**config.mk**
```make
export PLATFORM = asap7
export DESIGN_NAME = mdio_multi_phy_poll
export DESIGN_NICKNAME = d
export VERILOG_FILES = /design/src/rtl/mdio_pkg.sv /design/src/rtl/mdio_multi_phy_poll_timer.sv /design/src/rtl/mdio_multi_phy_poll.sv
export SDC_FILE = /design/constraint.sdc
export NUM_CORES = 1
export LEC_CHECK = 0
export BUFFER_PORTS_ARGS = -buffer_cell BUFx2_ASAP7_75t_R
export CAP_MARGIN = 10
export CORE_UTILIZATION = 53
export CORNER = BC
export CTS_BUF_LIST = BUFx16f_ASAP7_75t_R
export CTS_CLUSTER_SIZE = 8
export DETAILED_ROUTE_END_ITERATION = 7
export GPL_ROUTABILITY_DRIVEN = 0
export GPL_TIMING_DRIVEN = 0
export PLACE_DENSITY = 0.8
export SETUP_SLACK_MARGIN = 40.0
export SYNTH_ARGS = -nofsm -noshare
export SYNTH_HDL_FRONTEND = slang
export SYNTH_SLANG_ARGS = --single-unit
```
**constraint.sdc**
```tcl
# times in ps, capacitances in fF
create_clock -name clk -period 200 [get_ports clk]
set_input_delay 40 -clock clk [delete_from_list [all_inputs] [get_ports clk]]
set_output_delay 40 -clock clk [all_outputs]
set_load 1 [all_outputs]
```
**src/rtl/mdio_pkg.sv**
```systemverilog
// Shared constants, FSM/op-kind encodings and PHYSR speed decode
// for the multi-PHY MDIO poller.
package mdio_pkg;

  localparam logic [4:0] REG_BMCR  = 5'h00;
  localparam logic [4:0] REG_BMSR  = 5'h01;
  localparam logic [4:0] REG_PHYSR = 5'h11;

  localparam logic [1:0] SPD_1000 = 2'b11;
  localparam logic [1:0] SPD_100  = 2'b10;
  localparam logic [1:0] SPD_10   = 2'b01;
  localparam logic [1:0] SPD_NONE = 2'b00;

  typedef enum logic [1:0] {
    ST_IDLE,
    ST_ISSUE,
    ST_WAIT,
    ST_EVAL
  } state_e;

  typedef enum logic [1:0] {
    OP_RST,
    OP_BMSR,
    OP_PHYSR
  } op_e;

  function automatic logic [1:0] physr_spd(input logic [1:0] f);
    unique case (f)
      2'b10:   return SPD_1000;
      2'b01:   return SPD_100;
      2'b00:   return SPD_10;
      default: return SPD_NONE;
    endcase
  endfunction

endpackage

```
**src/rtl/mdio_multi_phy_poll_timer.sv**
```systemverilog
// Free-running poll period counter; registered 1-cycle tick
// raised when the count reaches POLL_CYCLES-1.
module mdio_poll_timer #(
  parameter int unsigned POLL_CYCLES = 1_000_000
) (
  input  logic clk_i,
  input  logic rst_i,
  output logic tick_o
);

  localparam int W = $clog2(POLL_CYCLES);
  localparam logic [W-1:0] LAST = W'(POLL_CYCLES - 1);

  logic [W-1:0] cnt_q;
  logic         tick_q;

  always_ff @(posedge clk_i) begin
    if (rst_i) begin
      cnt_q  <= '0;
      tick_q <= 1'b0;
    end else begin
      tick_q <= (cnt_q == LAST);
      cnt_q  <= (cnt_q == LAST) ? '0 : cnt_q + 1'b1;
    end
  end

  assign tick_o = tick_q;

endmodule

```
**src/rtl/mdio_multi_phy_poll.sv**
```systemverilog
// MDIO management controller: per-PHY soft reset and periodic BMSR/PHYSR poll.
// Optional MDIO_LINK_IRQ_EN adds irq_clr/link_irq (sticky status-change flag).
module mdio_multi_phy_poll
  import mdio_pkg::*;
#(
  parameter int unsigned NUM_PHY        = 2,
  parameter logic [4:0]  PHY_ADDR_BASE  = 5'h00,
  parameter int unsigned POLL_CYCLES    = 1_000_000,
  parameter int unsigned TIMEOUT_CYCLES = 65_535,
  parameter logic [15:0] RST_WR_DATA    = 16'h9140
) (
  input  logic                   clk,
  input  logic                   rst,
  input  logic [NUM_PHY-1:0]     soft_rst_trig,
  input  logic                   op_done,
  input  logic [15:0]            op_rd_data,
  input  logic                   op_rd_ack,
  output logic                   op_exec,
  output logic                   op_rh_wl,
  output logic [4:0]             op_phy_addr,
  output logic [4:0]             op_addr,
  output logic [15:0]            op_wr_data,
  output logic [NUM_PHY-1:0]     link_up,
  output logic [2*NUM_PHY-1:0]   speed,
  output logic                   bus_err
`ifdef MDIO_LINK_IRQ_EN
  ,
  input  logic                   irq_clr,
  output logic                   link_irq
`endif
);

  localparam int IW = (NUM_PHY > 1) ? $clog2(NUM_PHY) : 1;
  localparam logic [IW-1:0] LAST = IW'(NUM_PHY - 1);
  localparam logic [31:0] TO_LAST = 32'(TIMEOUT_CYCLES - 1);

  state_e               state_q;
  op_e                  kind_q;
  logic [IW-1:0]        idx_q;
  logic [31:0]          to_cnt_q;
  logic                 ack_q;
  logic [15:0]          data_q;
  logic [NUM_PHY-1:0]   trig1_q, trig2_q;
  logic [NUM_PHY-1:0]   rst_pend_q, rst_pend_d, rst_clr;
  logic                 poll_pend_q, poll_pend_d;
  logic                 op_exec_q, op_rh_wl_q;
  logic [4:0]           op_phy_q, op_addr_q;
  logic [15:0]          op_wr_q;
  logic [NUM_PHY-1:0]   link_q;
  logic [2*NUM_PHY-1:0] spd_q;
  logic                 bus_err_q;

  logic          tick;
  logic [IW-1:0] rst_sel;
  logic          rst_any, in_eval, bmsr_ok, adv;
  logic          round_start, round_end;
  logic          st_wr, st_link;
  logic [1:0]    st_spd;
  logic          unused_bits;

  function automatic logic [4:0] phy_addr(input logic [IW-1:0] i);
    return PHY_ADDR_BASE + 5'(i);
  endfunction

  mdio_poll_timer #(
    .POLL_CYCLES(POLL_CYCLES)
  ) u_timer (
    .clk_i (clk),
    .rst_i (rst),
    .tick_o(tick)
  );

  always_comb begin
    rst_sel = '0;
    for (int i = NUM_PHY - 1; i >= 0; i--) begin
      if (rst_pend_q[i]) rst_sel = IW'(i);
    end
  end

  assign rst_any     = |rst_pend_q;
  assign in_eval     = (state_q == ST_EVAL);
  assign bmsr_ok     = !ack_q && data_q[5] && data_q[2];
  assign adv         = in_eval && ((kind_q == OP_PHYSR) ||
                                   (kind_q == OP_BMSR && !bmsr_ok));
  assign round_start = (state_q == ST_IDLE) && !rst_any &&
                       (poll_pend_q || tick);
  assign round_end   = adv && (idx_q == LAST);
  assign unused_bits = ^{data_q[13:6], data_q[4:3], data_q[1:0]};

  always_comb begin
    rst_clr = '0;
    if (in_eval && kind_q == OP_RST) rst_clr[idx_q] = 1'b1;
  end

  // An edge arriving together with the clear keeps the request pending.
  assign rst_pend_d  = (rst_pend_q & ~rst_clr) | (trig1_q & ~trig2_q);
  assign poll_pend_d = (poll_pend_q & ~round_end) | (tick & ~round_start);

  always_comb begin
    st_wr   = 1'b0;
    st_link = 1'b0;
    st_spd  = SPD_NONE;
    if (in_eval) begin
      unique case (kind_q)
        OP_RST:  st_wr = 1'b1;
        OP_BMSR: st_wr = !bmsr_ok;
        OP_PHYSR: begin
          st_wr   = 1'b1;
          st_link = !ack_q;
          st_spd  = ack_q ? SPD_NONE : physr_spd(data_q[15:14]);
        end
        default: st_wr = 1'b0;
      endcase
    end
  end

  always_ff @(posedge clk) begin
    if (rst) begin
      state_q     <= ST_IDLE;
      kind_q      <= OP_BMSR;
      idx_q       <= '0;
      to_cnt_q    <= '0;
      ack_q       <= 1'b1;
      data_q      <= '0;
      trig1_q     <= '0;
      trig2_q     <= '0;
      rst_pend_q  <= '0;
      poll_pend_q <= 1'b0;
      op_exec_q   <= 1'b0;
      op_rh_wl_q  <= 1'b0;
      op_phy_q    <= '0;
      op_addr_q   <= '0;
      op_wr_q     <= '0;
      link_q      <= '0;
      spd_q       <= '0;
      bus_err_q   <= 1'b0;
    end else begin
      trig1_q     <= soft_rst_trig;
      trig2_q     <= trig1_q;
      rst_pend_q  <= rst_pend_d;
      poll_pend_q <= poll_pend_d;
      op_exec_q   <= 1'b0;
      if (st_wr) begin
        link_q[idx_q]               <= st_link;
        spd_q[{idx_q, 1'b0} +: 2]   <= st_spd;
      end
      unique case (state_q)
        ST_IDLE: begin
          if (rst_any) begin
            state_q    <= ST_ISSUE;
            op_exec_q  <= 1'b1;
            kind_q     <= OP_RST;
            idx_q      <= rst_sel;
            op_rh_wl_q <= 1'b0;
            op_phy_q   <= phy_addr(rst_sel);
            op_addr_q  <= REG_BMCR;
            op_wr_q    <= RST_WR_DATA;
          end else if (round_start) begin
            state_q    <= ST_ISSUE;
            op_exec_q  <= 1'b1;
            kind_q     <= OP_BMSR;
            idx_q      <= '0;
            op_rh_wl_q <= 1'b1;
            op_phy_q   <= phy_addr('0);
            op_addr_q  <= REG_BMSR;
            op_wr_q    <= '0;
          end
        end
        ST_ISSUE: begin
          state_q  <= ST_WAIT;
          to_cnt_q <= '0;
        end
        ST_WAIT: begin
          if (op_done) begin
            state_q <= ST_EVAL;
            ack_q   <= op_rd_ack;
            data_q  <= op_rd_data;
          end else if (to_cnt_q == TO_LAST) begin
            state_q   <= ST_EVAL;
            ack_q     <= 1'b1;
            bus_err_q <= 1'b1;
          end else begin
            to_cnt_q <= to_cnt_q + 1'b1;
          end
        end
        ST_EVAL: begin
          if (kind_q == OP_BMSR && bmsr_ok) begin
            state_q   <= ST_ISSUE;
            op_exec_q <= 1'b1;
            kind_q    <= OP_PHYSR;
            op_addr_q <= REG_PHYSR;
          end else if (adv && idx_q != LAST) begin
            state_q   <= ST_ISSUE;
            op_exec_q <= 1'b1;
            kind_q    <= OP_BMSR;
            idx_q     <= idx_q + 1'b1;
            op_phy_q  <= phy_addr(idx_q + 1'b1);
            op_addr_q <= REG_BMSR;
          end else begin
            state_q <= ST_IDLE;
          end
        end
        default: state_q <= ST_IDLE;
      endcase
    end
  end

  assign op_exec     = op_exec_q;
  assign op_rh_wl    = op_rh_wl_q;
  assign op_phy_addr = op_phy_q;
  assign op_addr     = op_addr_q;
  assign op_wr_data  = op_wr_q;
  assign link_up     = link_q;
  assign speed       = spd_q;
  assign bus_err     = bus_err_q;

`ifdef MDIO_LINK_IRQ_EN
  logic [NUM_PHY-1:0]   link_prev_q;
  logic [2*NUM_PHY-1:0] spd_prev_q;
  logic                 irq_q;
  logic                 chg;

  assign chg = (link_prev_q != link_q) || (spd_prev_q != spd_q);

  always_ff @(posedge clk) begin
    if (rst) begin
      link_prev_q <= '0;
      spd_prev_q  <= '0;
      irq_q       <= 1'b0;
    end else begin
      link_prev_q <= link_q;
      spd_prev_q  <= spd_q;
      irq_q       <= chg | (irq_q & ~irq_clr);
    end
  end

  assign link_irq = irq_q;
`endif

endmodule

```
== After elaboration in Yosys (flattened, before gate mapping) ==
Index checks and enable logic that the tools add are counted.
Cells by class
  add/sub/neg operators: 4
  multiply operators: 0
  divide/modulo/power cells: 0
  $lt $le $gt $ge: 2
  equal/unequal tests: 16
  shift-type cells: 2
  multiplexer cells: 55
  bitwise logic cells: 12
  reduce and logical (&&, ||, !) cells: 34
Operator list (count)
  $mux W32: 2
  $pmux W32 S2: 1
  $mux W5: 8
  $add A32 B1 Y32 const B: 1
  $eq A32 B16 Y1 const B: 1
  $mux W16: 2
  $mux W2: 11
  $add A20 B1 Y20 const B: 1
  $eq A20 B20 Y1 const B: 1
  $mux W1: 20
  $pmux W5 S2: 2
  $logic_and A1 B1 Y1: 11
  $reduce_and A3 Y1: 3
  $eq A2 B2 Y1 const B: 4
  $pmux W2 S4: 1
  $reduce_and A2 Y1: 4
  $reduce_bool A2 Y1: 4
  $eq A2 B1 Y1 const B: 3
  $logic_not A2 Y1: 3
  $ne A2 B2 Y1 const B: 3
  $ne A3 B3 Y1 const B: 2
  $pmux W1 S2: 3
  $pmux W2 S3: 1
  $reduce_or A2 Y1: 3
  21 further kinds: 30
Word-level totals
  register bits: 117
  bits in latches: 0
  RAM bits: 0
  memory bits (read-only): 0
  output and inout bits: 35
  logic and storage cells: 145
  memories kept: 0

== Depth between registers and ports, before layout ==
  word-level depth: 11
  depth in mapped cells: 8
  depth with buffers taken out: 5

== Hierarchy ==
From an unflattened synthesis, not the netlist that was laid out.
Second synthesis, totals
  cell total of the unflattened synthesis: 514
  area total of the unflattened synthesis: 64.910 um^2
By module, submodules not included
  mdio_multi_phy_poll: times used 1, cells an instance 410, area an instance 50.549 um^2, seq. area each 17.496 um^2
  mdio_poll_timer: times used 1, cells an instance 104, area an instance 14.361 um^2, seq. area each 6.124 um^2

== Least setup slack after synthesis ==
No wires, ideal clock.
  path type: register to register
  start: register u_timer.cnt_q[0]
  end: register u_timer.cnt_q[14]
  setup time: 15.0 ps
  data arrival time: 205.8 ps
  slack: -20.8 ps
  cell stages (with the launch flop): 7
  path buffers: 1
  cell sequence: DFFHQNx1 OR4x1 OR3x1 BUFx2 OR4x1 XOR2x2 AND2x2
On the way
  cells in the longest elaborated chain, start to end: 2
  elaborated cells on any way between the ends: 3
Ends and longest elaborated chain
  start, declared: RTL line mdio_multi_phy_poll_timer.sv:14  | logic [W-1:0] cnt_q;
  start signal, assigned: RTL line mdio_multi_phy_poll_timer.sv:23  | cnt_q <= (cnt_q == LAST) ? '0 : cnt_q + 1'b1;
  branches (longest 2 deep; another with $add A20 B1 Y20)
Several ways; the timed one is not identified.
A chain may end at the register's enable or synchronous reset.

== Worst setup path in the final report ==
  start: register to_cnt_q[0]
  end: register ack_q
On the way
  cells in the longest elaborated chain, start to end: 3
Ends and longest elaborated chain
  start, declared: RTL line mdio_multi_phy_poll.sv:40  | logic [31:0] to_cnt_q;
  start signal, assigned: RTL line mdio_multi_phy_poll.sv:183  | to_cnt_q <= to_cnt_q + 1'b1;
  $eq A32 B16 Y1: RTL line mdio_multi_phy_poll.sv:178  | end else if (to_cnt_q == TO_LAST) begin
  $reduce_bool A2 Y1 (no source line)
  $reduce_and A2 Y1 (no source line)
  end signal, assigned: RTL line mdio_multi_phy_poll.sv:176  | ack_q <= op_rd_ack;
  end, declared: RTL line mdio_multi_phy_poll.sv:41  | logic ack_q;
No other way between the ends.

==> summary.txt <==
clk root buf - BUFx16f
MaxCap Viol Count - 0
Worst Max-Slew Pin Slew - 53.8 ps
Post-synth ARST share - 0%
antenna-violating nets left - 0
M4 usage - 3.64%
setup TNS - -522 ps
Core Region - 120 um^2
Startpoint Class - flip-flop
ordered cell list for the critical path - BUFx3 -> AND4x1 -> AND5x1 -> AND4x2 -> BUFx6f -> OA21x2 -> OA33x2
Die W - 13.1 um
CP Class - flip-flop to flip-flop
DR pass1 iterations - 4
clock buffer depth - 2
dominant cell type by area after synthesis - DFFHQNx1
CTS tree - done
hold buffer count at cts - 0
Leak - 67.1 nW
Final Skew - 5.64 ps
Std-Cell Rows - 40
placed cells - 648
Sw Share - 26.5%
GRT Total Usage - 10.8%
max_slew headroom - 83.2%
Post-synth top cells - DFFHQNx1, BUFx2, INVx1
post-DR vias/cell - 7.27
I/O pins - 57
number of global-route vias before repair - 5125
final wirelength - 1610 um
synth unique cells - 33
Slowest cell on crit path - DFFHQNx2
grt peak-use layer - M3
crit share post-route - 112%
largest net degree at the start of global routing - 16
final setup fails - 31
Crit. End Element - flip-flop
initial cell density of the core - 55.0%
HP Class - input pin to flip-flop
Final Net Count - 690
mean post-synth cell area - 0.125 um^2
total vias in the final route - 5471
CP arrival - 253 ps
Yosys reg bits - 81
failing checks - setup timing
n_diodes - 0
CP max FO - 8
required time of the worst setup path - 229 ps
M2 Resource Use GR - 22.3%
P per Cell Area - 19600 nW/um^2
layout cell share with drive strength beyond 1 - 45.2%
top post-synthesis cells by area - DFFHQNx1, BUFx2, OR3x1
outcome - finished, violations left
detailed-route DRC error count - 0
H-tree Lvls - 3
first-pass GRT wire length - 2460 um
fin. max-slew vios - 0
I/O Buffers - 25
mean routed wirelength per cell - 2.13 um
Setup WS post-layout - -24.3 ps
synthesized cell area - 65.8 um^2
FMAX - 4460 MHz
Largest stage delay, worst path - 45 ps
Net Switching - 452 uW
Area Overhead vs Synth - 32.4%
number of synthesis warnings - 1
HPWL Detailed - 925 um
Die Footprint - 173 um^2
Non-Filler Instances - 753
DRT iter0 DRCs - 134
Yosys top cell area share - 35.9%
Clock Sink Count - 81
number of buffers created by CTS - 9
Post-Syn Instances - 525
Hold Fails Final Rpt - 0
gr ovfl total - 0
Seq/Total Area, Yosys - 35.9%
final hold slack - 12.6 ps
clock slew at the register clock pins of the worst setup and hold paths - 10 ps
Period minus WS final - 224 ps
pre-CTS setup slack - -28.5 ps
count leader, synth - DFFHQNx1
Int Pwr - 1.25 mW
Reg power frac - 38.6%
Gate power share - 15.8%
VDD IR max - 14100 uV
clock power share - 45.6%
RSZ-0062 raised after global routing - yes
Die H - 13.1 um
M3 Usage GRT - 23.0%
Skew-Pair Late Insertion Delay - 41 ps
ys flop type - DFFHQNx1
[registers in the layout (all words and copies together) (netlist names), 2 cells and up]
signal	count
speed	4
to_cnt_q	32
kind_q	2
data_q	4
state_q	2
trig2_q	2
u_timer.cnt_q	20
rst_pend_q	2
trig1_q	2
link_up	2
[metal layers]
| layer | part of all wire, % | wire length (um) |
|---|---|---|
| M3 | 53 | 846 |
| M5 | 2.7 | 44 |
| M4 | 10 | 168 |
| M7 | 0 | 0 |
| M6 | 0 | 0 |
| M2 | 34 | 548 |
[critical path, delay by kind of cell (launching register included)]
kind | cells | cell delay (ps)
AOI/OAI and AO/OA | 2 | 34
buffers and inverters | 2 | 35
DFF | 1 | 45
and+or+nand+nor | 3 | 96
[area by class of cell]
| cell class | count | area [um^2] |
|---|---|---|
| buffer | 55 | 5.07 |
| clock buffer | 10 | 3.21 |
| clock inverter | 6 | 0.787 |
| fill | 529 | 32.5 |
| inverter | 46 | 2.19 |
| multi-input combinational | 342 | 37.6 |
| sequential | 81 | 23.8 |
| tap | 80 | 2.33 |
| tie | 19 | 0.831 |
| timing repair buffer | 114 | 11.3 |
[metrics by stage]
stage,total power [mW],cell area (um^2),utilization (%)
finish,1.70,87.0,72.8
global route,1.73,87.0,72.8
CTS,1.68,83.8,70.1
detailed placement,0.878,71.7,60.0
global placement,0.877,71.7,60.0
floorplan,0.843,67.5,-
[logic make-up (layout without fill, tap and decap cells)]
logic type / after synthesis / count (layout) / synth area share (%)
compound gates: 87 / 87 / 15.5
xor+xnor: 8 / 8 / 1.95
buf+inv: 101 / 231 / 9.78
flops: 81 / 81 / 35.9
other cells: 1 / 19 / 0.0665
simple gates: 247 / 247 / 36.8
[what timing repair did]
| item | in CTS | in global routing |
|---|---|---|
| pin swaps | 53 | 41 |
| setup endpoints to repair | 64 | 73 |
| cloned | 5 | 0 |
| setup buffers | 60 | 24 |
| gates resized for setup | 62 | 20 |
[layout by cell type, fill, tap and decap left out, types with 2 or more instances in the layout]
cell / instances
AND2x2: 21
AND2x4: 4
AND3x1: 24
AND4x1: 18
AND5x1: 7
AND5x2: 4
AO21x1: 20
AO21x2: 2
AO221x1: 3
AOI211x1: 7
AOI21x1: 4
BUFx16f: 10
BUFx2: 55
BUFx3: 72
BUFx4f: 2
BUFx6f: 40
DFFHQNx1: 72
DFFHQNx2: 9
INVx1: 41
INVx2: 4
INVx5: 2
INVx6: 3
NAND2x1: 27
NAND3x1: 3
NOR2x1: 32
NOR3x1: 9
NOR3x2: 5
OA211x2: 21
OA21x2: 12
OAI21x1: 12
OR2x2: 15
OR3x1: 34
OR3x2: 2
OR4x1: 24
OR4x2: 3
OR5x1: 11
TIELOx1: 19
XOR2x2: 8
[power groups by stage]
stage | logic (mW) | clock network [mW] | registers, mW
6_report | 0.269 | 0.777 | 0.658
2_1_floorplan | 0.169 | 0 | 0.674
4_1_cts | 0.239 | 0.780 | 0.658
3_3_place_gp | 0.201 | 0 | 0.676
3_5_place_dp | 0.202 | 0 | 0.676
5_1_grt | 0.277 | 0.799 | 0.657
[path summary, 6_finish.rpt]
| kind | slack [ps] | cells past startpoint | start | endpoint |
|---|---|---|---|---|
| worst min-delay path | 13 | 2 | soft_rst_trig[0] | trig1_q[0] |
| worst min register to register | 37 | 1 | trig1_q[0] | trig2_q[0] |
| worst max register to register | -24 | 7 | to_cnt_q[0] | ack_q |
| worst max-delay path | -24 | 7 | to_cnt_q[0] | ack_q |
(Power assumes the default switching activity.)
